--- config.mk ---
export PLATFORM = asap7
export DESIGN_NAME = alu_pipe
export DESIGN_NICKNAME = d
export VERILOG_FILES = /design/src/rtl/alu_pipe.sv
export SDC_FILE = /design/constraint.sdc
export NUM_CORES = 1
export LEC_CHECK = 0
export ABC_AREA = 1
export BUFFER_PORTS_ARGS = -buffer_cell BUFx4_ASAP7_75t_R
export CORE_MARGIN = 1
export CORE_UTILIZATION = 45
export CORNER = TC
export CTS_CLUSTER_SIZE = 16
export DETAILED_ROUTE_END_ITERATION = 8
export GPL_TIMING_DRIVEN = 1
export SLEW_MARGIN = 20
export SYNTH_ARGS = -nofsm -noshare
export SYNTH_HDL_FRONTEND = slang
export SYNTH_SLANG_ARGS = --single-unit
export TNS_END_PERCENT = 100
--- constraint.sdc ---
# times in ps, capacitances in fF
create_clock -name clk -period 1270 [get_ports clk]
set_clock_uncertainty 15 [all_clocks]
set_input_delay 63.5 -clock clk [delete_from_list [all_inputs] [get_ports clk]]
set_output_delay 63.5 -clock clk [all_outputs]
set_load 2 [all_outputs]
--- src/rtl/alu_pipe.sv ---
// Registered ALU with valid/ready handshake on both sides, status flags and an optional
// iterative shift-add multiplier (opcode 11).
module alu_pipe #(
  parameter int unsigned WIDTH  = 32,
  parameter bit          MUL_EN = 1'b1
) (
  input  logic             clk,
  input  logic             reset,
  input  logic             in_valid,
  output logic             in_ready,
  input  logic [WIDTH-1:0] A,
  input  logic [WIDTH-1:0] B,
  input  logic [3:0]       alu_control,
  output logic             out_valid,
  input  logic             out_ready,
  output logic [WIDTH-1:0] result,
  output logic             zero,
  output logic             carry,
  output logic             overflow,
  output logic             busy
);

  localparam int unsigned SHW = $clog2(WIDTH);
  localparam int unsigned MSB = WIDTH - 1;
  localparam logic [SHW-1:0] LAST_CNT = SHW'(WIDTH - 1);

  typedef enum logic {IDLE, MUL} state_t;

  state_t           r_state;
  logic             r_out_valid;
  logic [WIDTH-1:0] r_result;
  logic             r_zero;
  logic             r_carry;
  logic             r_overflow;
  logic [WIDTH-1:0] r_mcand;
  logic [WIDTH-1:0] r_mplier;
  logic [WIDTH-1:0] r_acc;
  logic [SHW-1:0]   r_cnt;

  logic             w_out_free;
  logic             w_accept;
  logic             w_is_mul;
  logic [WIDTH:0]   w_sum;
  logic [WIDTH:0]   w_diff;
  logic [SHW-1:0]   w_shamt;
  logic [WIDTH-1:0] w_res;
  logic             w_c;
  logic             w_v;
  logic             w_def;
  logic [WIDTH-1:0] w_acc_step;

  assign w_out_free = !r_out_valid || out_ready;
  assign in_ready   = (r_state == IDLE) && w_out_free;
  assign w_accept   = in_valid && in_ready;
  assign w_is_mul   = MUL_EN && (alu_control == 4'd11);
  assign w_sum      = {1'b0, A} + {1'b0, B};
  assign w_diff     = {1'b0, A} - {1'b0, B};
  assign w_shamt    = B[SHW-1:0];
  assign w_acc_step = r_mplier[0] ? r_acc + r_mcand : r_acc;

  assign out_valid = r_out_valid;
  assign result    = r_result;
  assign zero      = r_zero;
  assign carry     = r_carry;
  assign overflow  = r_overflow;
  assign busy      = (r_state == MUL);

  // Single-cycle datapath; opcode 11 lands in default and is overridden by the FSM when enabled.
  always_comb begin
    w_res = '0;
    w_c   = 1'b0;
    w_v   = 1'b0;
    w_def = 1'b1;
    case (alu_control)
      4'd0: begin
        w_res = w_sum[WIDTH-1:0];
        w_c   = w_sum[WIDTH];
        w_v   = (A[MSB] == B[MSB]) && (w_sum[MSB] != A[MSB]);
      end
      4'd1: w_res = A & B;
      4'd2: w_res = B;
      4'd3: begin
        w_res = w_diff[WIDTH-1:0];
        w_c   = w_diff[WIDTH];
        w_v   = (A[MSB] != B[MSB]) && (w_diff[MSB] != A[MSB]);
      end
      4'd4:  w_res = A | B;
      4'd5:  w_res = A ^ B;
      4'd6:  w_res = {{(WIDTH-1){1'b0}}, $signed(A) < $signed(B)};
      4'd7:  w_res = {{(WIDTH-1){1'b0}}, A < B};
      4'd8:  w_res = A << w_shamt;
      4'd9:  w_res = A >> w_shamt;
      4'd10: w_res = $signed(A) >>> w_shamt;
      default: w_def = 1'b0;
    endcase
  end

  always_ff @(posedge clk or posedge reset) begin
    if (reset) begin
      r_state     <= IDLE;
      r_out_valid <= 1'b0;
      r_result    <= '0;
      r_zero      <= 1'b0;
      r_carry     <= 1'b0;
      r_overflow  <= 1'b0;
      r_mcand     <= '0;
      r_mplier    <= '0;
      r_acc       <= '0;
      r_cnt       <= '0;
    end else begin
      if (r_out_valid && out_ready) r_out_valid <= 1'b0;
      case (r_state)
        IDLE: begin
          if (w_accept) begin
            if (w_is_mul) begin
              r_state  <= MUL;
              r_mcand  <= A;
              r_mplier <= B;
              r_acc    <= '0;
              r_cnt    <= '0;
            end else begin
              r_result    <= w_res;
              r_zero      <= w_def && (w_res == '0);
              r_carry     <= w_c;
              r_overflow  <= w_v;
              r_out_valid <= 1'b1;
            end
          end
        end
        MUL: begin
          // The final iteration writes straight into the output register, so it waits
          // (frozen) until that register is free.
          if (r_cnt != LAST_CNT) begin
            r_acc    <= w_acc_step;
            r_mcand  <= r_mcand << 1;
            r_mplier <= r_mplier >> 1;
            r_cnt    <= r_cnt + 1'b1;
          end else if (w_out_free) begin
            r_acc       <= w_acc_step;
            r_result    <= w_acc_step;
            r_zero      <= (w_acc_step == '0);
            r_carry     <= 1'b0;
            r_overflow  <= 1'b0;
            r_out_valid <= 1'b1;
            r_state     <= IDLE;
          end
        end
        default: r_state <= IDLE;
      endcase
    end
  end

endmodule

==> results of run 1 <==
logic make-up after synthesis:
kind of cell	count (synthesis)	share of synthesized area, %
AOI/OAI and AO/OA	1145	38.2
xor gates and xnor gates	91	4.39
adders and majority gates	11	0.522
buffers and inverters	554	9.17
DFF	138	15.7
other	1	0.0132
and+or+nand+nor	1148	32.0
state kept, by name, summed over array words and instances, names as in the netlist:
name	cells
r_acc	32
busy	1
zero	1
out_valid	1
r_mcand	32
carry	1
r_mplier	32
result	32
overflow	1
r_cnt	5
placed cells by master (no fill, tap or decap), drive strengths merged, types with 26 or more instances in the layout:
cell type and count:
XOR2 69, OAI21 289, OA21 86, AND2 133
TIEHI 138, OR3 26, INV 397, AOI21 330
DFFASRHQN 138, AO21 308, OAI22 33, NOR2 482
AND3 36, BUF 150, NAND2 386, NAND3 45
worst paths after layout:
path / start / endpoint / slack (ps) / cells after the start
max: B[0] / zero$_DFFE_PP0P_ / 511 / 26
min: reset / r_mcand[21]$_DFFE_PP0P_ / 3 / 3
max reg2reg: busy$_DFF_PP0_ / result[18]$_DFFE_PP0P_ / 556 / 10
min reg2reg: overflow$_DFFE_PP0P_ / overflow$_DFFE_PP0P_ / 44 / 1
max in group asynchronous: reset / r_mplier[9]$_DFFE_PP0P_ / 1052 / 4
min in group clk: B[17] / r_mplier[17]$_DFFE_PP0P_ / 10 / 3
per-stage QoR:
| stage | instances | worst slack, ps | cell area, um2 |
|---|---|---|---|
| final | 3471 | 511 | 353 |
| after global routing | 3471 | 496 | 353 |
| after CTS | 3469 | 522 | 353 |
| after detailed placement | 3434 | 437 | 346 |
| after global placement | 3432 | 442 | 345 |
| after floorplan | 3225 | 691 | 339 |
critical path, delay by kind of cell:
family | cells | cell delay, ps
adder cells (fa/ha/maj) | 1 | 28
AND/OR/NAND/NOR | 13 | 323
buffers and inverters | 4 | 221
AO/OA/AOI/OAI | 8 | 160
final cells by class:
type	instances	area (um2)	area share, %
multi-input combinational	2395	250	70.7
sequential	138	52.3	14.8
inverter	385	17.3	4.91
timing repair buffer	132	13.4	3.80
tap	251	7.32	2.07
tie	138	6.04	1.71
clock buffer	18	5.38	1.52
clock inverter	14	1.84	0.520
routing by layer:
metal,up-vias,routed length (um)
M7,-,20
M6,4,10
M5,8,501
M4,302,1500
M3,2358,5540
M2,16200,3860
M1,10300,-
report_power, final:
group	leakage, nW	switching [mW]	total [mW]	internal, mW
clock	10.2	0.0706	0.167	0.0964
combinational	224	0.542	0.924	0.382
sequential	23.2	0.0814	0.297	0.215
total	258	0.694	1.39	0.694
repair_timing:
item                                   CTS  global route
hold buffers                             3             0
endpoints found under the hold margin   31             0
setup buffers                            0             0
setup endpoints to repair                0             0
resized for setup                        0             0
==> impl_results.md, run 1 <==
- Crit. End Element: flop
- CORE AREA: 732 um2
- CTS H-Tree Depth: 4
- Seq cells post-synth: 138
- Worst-path clk slew: 15 ps
- Die height: 29.2 um
- Fmax: 1320 MHz
- Register area share after synthesis: 15.7%
- Post-route clock period utilization: 59.7%
- FFs w/ async S/R, synth: 100%
- Synth top area cells: DFFASRHQNx1 (16%), NOR2x1 (13%), AOI21x1 (12%)
- Via density: 8.41
- Clock sinks: 138
- Mapped Avg Cell Area: 0.108 um2
- Slew Limit Fails: 0
- Most frequent cells after synthesis: NOR2x1 (478), NAND2x1 (375), INVx1 (371)
- Number of DRC markers in iteration 0: 617
- Clock root buffer: BUFx8
- Largest net degree at the start of global routing: 86
- CTS tree: built
- WL per Instance: 3.30 um
- Static leakage: 258 nW
- Worst EP arrival: 812 ps
- Count leader, synth: NOR2x1
- Hold Path Class: input pin to async pin
- Synth Cell Area: 333 um2
- Starting Density: 45.4%
- WHS: 3.05 ps
- DR pass1 iterations: 4
- PD cells: 3930 nW/um2
- Rows: 100
- Top Ports: 110
- Die width: 29.2 um
- DPL Wire Length: 9.44 mm
- Setup crit start kind: input pin
- Congestion Overflow GR: 0
- Clock Latency Late Sink: 91 ps
- First-pass GRT wire length: 16.0 mm
- Grt peak-use layer: M2
- Number of max-cap violations: 0
- Synth cell types: 44
- Longest Clk Path Bufs: 2
- RSZ-0062 raised after global routing: no
- Maximum fanout along the worst path: 58
- Via count: 29200
- Final wirelength: 11.4 mm
- Setup TNS: 0 ps
- Post-layout min period: 759 ps
- VDD IR max: 2.75 mV
- FILL cells: 4012
- # setup viols final: 0
- Antenna fix cells: 0
- Pwr Total: 1.39 mW
- Cell mode on critical path: AOI21x1
- Crit path kind: input pin to flop
- GR Util M2: 34.8%
- DRC Markers: 0
- Core Util, Final: 48.3%
- Share of cells above drive strength 1: 16.8%
- Crit path largest cell delay: 119 ps
- CTS Buf Count: 17
- Grt M4 use: 4.92%
- Yosys top cell by area: DFFASRHQNx1
- Die Area: 852 um2
- RePlAce Congestion: 0.724
- CP required: 1324 ps
- Top FF cell, synth: DFFASRHQNx1
- Least-Margin Pin Slew: 283 ps
- M3 Use GR: 31.7%
- Slew HR: 11.6%
- Slowest cell on the critical path: INVx2
- GR Util All Layers: 15.7%
- Nets@finish: 3283
- Yosys top cell area share: 15.7%
- Port bufs: 109
- P&R area growth vs syn: 6.26%
- Cells after Synth: 3088
- Vias in the first global route: 24400
- Routed Antenna Nets: 0
- Final hold vios: 0
- Warnings, synthesis: 1
- Outcome: finished clean
(Power assumes the default switching activity.)
==> run 2: changes to the inputs <==
--- a/config.mk
+++ b/config.mk
@@ -13,6 +13,7 @@
 export CTS_CLUSTER_SIZE = 16
 export DETAILED_ROUTE_END_ITERATION = 8
 export GPL_TIMING_DRIVEN = 1
+export PLACE_DENSITY = 0.66
 export SLEW_MARGIN = 20
 export SYNTH_ARGS = -nofsm -noshare
 export SYNTH_HDL_FRONTEND = slang
==> constraint.sdc (replaced) <==
# times in ps, capacitances in fF
create_clock -name clk -period 660 [get_ports clk]
set_clock_uncertainty 15 [all_clocks]
set_input_delay 33 -clock clk [delete_from_list [all_inputs] [get_ports clk]]
set_output_delay 33 -clock clk [all_outputs]
set_load 2 [all_outputs]
==> run 2 against run 1 <==
Sequential share of layout area is 0.32 points lower. Non-clock buffer count is 92 higher. Power is 93% higher. Combinational power up 92%. Register-to-register slack lost 400 ps. Global-route usage down 0.57 points. Die area unchanged. Worst setup slack lost 400 ps. Via count is 1.4% lower. Count of clock-buffer cells in the layout rose by 3. Final cell count increased by 2.7%. Final area rose by 2.2%. Critical endpoint unchanged. Highest routed layer unchanged.
==> impl_results.md, run 2 (synthesis gave the netlist of run 1 again) <==
- Share of cells above drive strength 1: 19.1%
- Worst-path clk slew: 17 ps
- Final worst slack: 107 ps
- Fmax: 1810 MHz
- Final wirelength: 10.9 mm
- Post_cts resized: 0
- Crit. End Element: flop
- Slew HR: 17.3%
- GR Util All Layers: 15.1%
- Largest net degree at the start of global routing: 125
- RSZ-0062 raised after global routing: no
- Routed Antenna Nets: 0
- Clock sinks: 138
- Post-DP Area: 347 um2
- Via count: 28800
- Number of max-cap violations: 0
- Clock Latency Late Sink: 89 ps
- Outcome: finished clean
- Hold Path Class: input pin to flop
- Rows: 100
- CORE AREA: 732 um2
- Slew Limit Fails: 0
- CP required: 714 ps
- PD cells: 7400 nW/um2
- Final Cell Area: 361 um2
- DR pass1 iterations: 4
- Setup TNS: 0 ps
- Congestion Overflow GR: 0
- Number of DRC markers in iteration 0: 540
- WHS: 2.38 ps
- Maximum fanout along the worst path: 7
- Least-Margin Pin Slew: 265 ps
- Static leakage: 267 nW
- Final hold vios: 0
- # setup viols final: 0
- Top Ports: 110
- Die width: 29.2 um
- Most common cell after layout, fill and taps aside: NOR2x1
- Post-layout min period: 553 ps
- Nets@finish: 3375
- DP Worst Slack: 50.7 ps
- Pwr Total: 2.67 mW
- Clock root buffer: BUFx8
- FILL cells: 4162
- DRC Markers: 0
- Longest Clk Path Bufs: 2
- CTS Buf Count: 17
- DPL Wire Length: 8.97 mm
- Setup crit start kind: input pin
- Vias in the first global route: 24400
- Worst EP arrival: 607 ps
- Most frequent cells in the layout: NOR2x1 (478), NAND2x1 (375), INVx1 (367)
- First-pass GRT wire length: 15.5 mm
- VDD IR max: 5.69 mV
- Die Area: 852 um2
- Via density: 8.08
- Antenna fix cells: 0
- Port bufs: 109
- WL per Instance: 3.07 um
- Post-route clock period utilization: 83.7%
- CTS H-Tree Depth: 4
- Die height: 29.2 um
- Crit path kind: input pin to flop
- CTS tree: built
- RePlAce Congestion: 0.705
- Starting Density: 45.4%
- P&R area growth vs syn: 8.62%
==> run 2: cell count changes in the layout (fill, tap and decap cells not counted), sizes merged <==
cell  before  now
BUF      150  245
INV      397  394
==> run 2: what timing repair did <==
action                    in CTS  in global routing
setup buffers                  0                  0
hold buffers                  70                 10
hold endpoints to repair     110                 19
==> run 2: power by group <==
part	switching (mW)	internal, mW
clock network	0.131	0.198
registers	0.160	0.415
logic	1.02	0.746
total	1.31	1.36
==> run 2: area by class of cell <==
type,instances,area (um2),area share [%]
tie,138,6.04,1.67
sequential,138,52.3,14.5
clock buffer,21,5.93,1.64
inverter,385,17.3,4.80
tap,251,7.32,2.03
multi-input combinational,2395,250,69.1
clock inverter,11,1.46,0.404
timing repair buffer,224,21.1,5.85
==> run 2: path summary, 6_finish.rpt <==
kind / start / end / slack [ps] / cells after the start
max: A[22] / zero$_DFFE_PP0P_ / 107 / 25
min: A[24] / r_mcand[24]$_DFFE_PP0P_ / 2 / 4
max reg2reg: r_mcand[10]$_DFFE_PP0P_ / zero$_DFFE_PP0P_ / 160 / 16
min reg2reg: r_cnt[4]$_DFFE_PP0P_ / r_cnt[4]$_DFFE_PP0P_ / 45 / 1
max in group asynchronous: reset / r_mplier[9]$_DFFE_PP0P_ / 412 / 7
min in group asynchronous: reset / r_mplier[25]$_DFFE_PP0P_ / 8 / 5
==> run 2: metrics by stage <==
stage / cells / utilization, %
global placement: 3448 / 47.5
global route: 3563 / 49.4
detailed placement: 3448 / 47.5
CTS: 3550 / 49.2
floorplan: 3225 / -
finish: 3563 / 49.4
==> run 2: critical path, stage by stage <==
cell	delay, ps
BUFx2	15
BUFx2	18
BUFx4	32
NAND2x1	28
NAND2x1	37
NAND2x1	41
NOR2x1	30
AND2x2	28
AO21x1	20
AO21x2	31
AOI221x1	32
FAx1	28
OR3x1	37
OAI21x1	11
NOR2x1	15
NAND2x1	15
AOI21x1	12
NAND2x1	17
AOI21x1	17
NAND3x1	17
NOR2x1	18
NAND3x1	18
NOR3x1	17
NAND3x1	19
AOI21x1	13
==> run 2: metal layers <==
layer | track usage [%] | up-vias | wire [um] | part of all wire [%]
M1 | - | 10400 | - | -
M2 | 33.8 | 15900 | 3640 | 33
M3 | 30.4 | 2219 | 5320 | 49
M4 | 5.51 | 246 | 1570 | 14
M5 | 3.99 | 12 | 392 | 3.6
M6 | 0 | 2 | 12 | 0.11
M7 | 0 | - | 7 | 0.064
==> run 3: changes to the inputs <==
--- a/config.mk
+++ b/config.mk
@@ -5,7 +5,7 @@
 export SDC_FILE = /design/constraint.sdc
 export NUM_CORES = 1
 export LEC_CHECK = 0
-export ABC_AREA = 1
+export ABC_AREA = 0
 export BUFFER_PORTS_ARGS = -buffer_cell BUFx4_ASAP7_75t_R
 export CORE_MARGIN = 1
 export CORE_UTILIZATION = 45
@@ -13,7 +13,6 @@
 export CTS_CLUSTER_SIZE = 16
 export DETAILED_ROUTE_END_ITERATION = 8
 export GPL_TIMING_DRIVEN = 1
-export PLACE_DENSITY = 0.66
 export SLEW_MARGIN = 20
 export SYNTH_ARGS = -nofsm -noshare
 export SYNTH_HDL_FRONTEND = slang
==> constraint.sdc (replaced) <==
# times in ps, capacitances in fF
create_clock -name clk -period 560 [get_ports clk]
set_clock_uncertainty 15 [all_clocks]
set_input_delay 28 -clock clk [delete_from_list [all_inputs] [get_ports clk]]
set_output_delay 28 -clock clk [all_outputs]
set_load 2 [all_outputs]
==> run 3 against run 2 <==
The run now ends with setup timing unresolved. Sequential cell count stayed put. Largest cell class unchanged. Combinational power is 50% higher. Power is 40% higher. Clock power is 21% higher. Worst setup slack worse by 130 ps. Sequential share of layout area hardly changed. Global-route usage is 0.91 points higher. Synthesized cell count is 15% lower. Count of clock-buffer cells in the layout is 3 higher.
==> impl_results.md, run 3 <==
- Starting Density: 45.3%
- Top Ports: 110
- Maximum fanout along the worst path: 74
- Post-route clock period utilization: 105%
- Crit path kind: input pin to flop
- P&R area growth vs syn: 17.8%
- CTS tree: built
- Mapped Avg Cell Area: 0.117 um2
- PD cells: 10400 nW/um2
- Setup crit start kind: input pin
- Fmax: 1700 MHz
- FILL cells: 3726
- Register area share after synthesis: 17.1%
- Nets@finish: 3170
- DRC Markers: 0
- Die height: 28.1 um
- Worst-path clk slew: 15 ps
- Vias in the first global route: 25300
- Port bufs: 109
- Synth Cell Area: 306 um2
- Worst r2r dst: zero$_DFFE_PP0P_
- Worst Hold Launch: B[8]
- Violated checks: setup timing
- FFs w/ async S/R, synth: 100%
- # setup viols final: 1
- GR Util All Layers: 16.0%
- Longest Clk Path Bufs: 2
- Clock root buffer: BUFx8
- Most frequent cells in the layout: BUFx3 (404), OA211x2 (235), AO21x1 (186)
- Pwr Total: 3.73 mW
- Largest net degree at the start of global routing: 91
- Reg2reg start: r_acc[0]$_DFFE_PP0P_
- Yosys top cell area share: 17.1%
- Worst hold stages: 5
- Worst R2R Setup Slack: -26 ps
- Outcome: finished, violations left
- Post-layout min period: 588 ps
- Via count: 29500
- CTS H-Tree Depth: 4
- Slew HR: 29.6%
- Seq cells post-synth: 138
- Synth top area cells: DFFASRHQNx1 (17%), OA211x2 (9.0%), BUFx2 (5.7%)
- Top FF cell, synth: DFFASRHQNx1
- Setup TNS: -27.7 ps
- Rows: 96
- Clock Latency Late Sink: 90 ps
- Count leader, synth: BUFx2
- Slew Limit Fails: 0
- Most common cell after layout, fill and taps aside: BUFx3
- RePlAce Congestion: 0.704
- Number of DRC markers in iteration 0: 882
- Clock sinks: 138
- Final wirelength: 10.8 mm
- Hold Path Class: input pin to flop
- DP Worst Slack: -77.9 ps
- CORE AREA: 675 um2
- DR pass1 iterations: 6
- Die width: 28.1 um
- Min-Delay Endpoint: r_mplier[8]$_DFFE_PP0P_
- CP required: 605 ps
- Yosys top cell by area: DFFASRHQNx1
- Synth cell types: 48
- Static leakage: 290 nW
- Crit. End Element: flop
- Least-Margin Pin Slew: 225 ps
- Antenna fix cells: 0
- Share of cells above drive strength 1: 51.1%
- Worst EP arrival: 632 ps
- Via density: 8.83
- Final hold vios: 0
- Most frequent cells after synthesis: BUFx2 (238), OA211x2 (235), AO21x1 (186)
- DPL Wire Length: 8.61 mm
- Final worst slack: -27.7 ps
- Cells after Synth: 2621
- Warnings, synthesis: 1
- Reg2reg path depth: 15
- WHS: 4.75 ps
- RSZ-0062 raised after global routing: yes
- VDD IR max: 5.38 mV
- WL per Instance: 3.24 um
- Routed Antenna Nets: 0
- Congestion Overflow GR: 0
- Number of max-cap violations: 0
- First-pass GRT wire length: 15.5 mm
- Die Area: 788 um2
- CTS Buf Count: 17
run 3: cell count changes after synthesis, sizes merged, moves of 122 or more:
cell,previous run,this run
AO21,308,186
AOI21,330,96
INV,385,177
NAND2,386,178
NOR2,482,65
OA211,6,235
OAI21,289,55
OR2,13,139
run 3: metrics by stage:
| step | std cells | util (%) | instance area, um2 |
|---|---|---|---|
| 6_report | 3347 | 53.4 | 360 |
| 5_1_grt | 3347 | 53.4 | 360 |
| 4_1_cts | 3345 | 53.4 | 360 |
| 3_5_place_dp | 3284 | 52.0 | 351 |
| 3_3_place_gp | 3284 | 52.0 | 351 |
| 2_1_floorplan | 2758 | - | 312 |
run 3: per-layer routing:
metal / vias up / GRT usage, % / routed length [um]
M3: 2439 / 33.5 / 5430
M7: - / 0.253 / 22
M5: 15 / 4.72 / 455
M6: 6 / 0.0234 / 6
M2: 16400 / 34.2 / 3500
M4: 321 / 5.29 / 1410
M1: 10300 / - / -
run 3: kinds of logic after synthesis:
family	synth area share (%)
adder cells (fa/ha/maj)	3.36
AO/OA/AOI/OAI	37.2
AND/OR/NAND/NOR	25.4
flip-flops	17.1
XOR/XNOR	8.14
buffers and inverters	8.76
other	0.0143
run 3: worst max-delay path by stage:
stage,cells after the start,end,from,slack (ps)
CTS,15,zero$_DFFE_PP0P_,r_acc[0]$_DFFE_PP0P_,-35
global placement,20,zero$_DFFE_PP0P_,A[3],-74
finish,16,zero$_DFFE_PP0P_,B[0],-28
detailed placement,20,zero$_DFFE_PP0P_,A[3],-78
floorplan,21,zero$_DFFE_PP0P_,A[3],-65
global route,15,zero$_DFFE_PP0P_,r_acc[0]$_DFFE_PP0P_,-35
run 3: critical path: stages:
cell and delay [ps]:
BUFx4 23, BUFx3 24, BUFx10 34, NAND2x1 63
OA211x2 43, OR3x1 19, OA21x2 23, AO221x1 30
AND4x1 38, AND5x1 44, AND3x1 26, AND4x1 35
AND5x1 43, AND5x1 41, AND5x1 39, OA31x2 28
run 3: cell type report:
type	count	area, um2	area share, %
clock buffers	24	6.52	1.81
clock inverters	7	0.656	0.182
inverters	177	7.92	2.20
multi-input cells	2050	227	63.0
flip-flops and latches	138	52.3	14.5
well taps	241	7.03	1.95
tie cells	138	6.04	1.68
repair buffers	572	52.9	14.7
run 3: where the power goes:
group | internal (mW) | switching (mW)
registers | 0.527 | 0.159
logic | 1.43 | 1.22
clock network | 0.251 | 0.147
total | 2.20 | 1.53
run 3: repair_timing:
item / CTS / global route
resized for setup: 1 / 2
pin swaps: 15 / 15
hold buffers: 30 / 2
setup endpoints to repair: 1 / 2
setup buffers: 0 / 0
hold endpoints to repair: 97 / 2
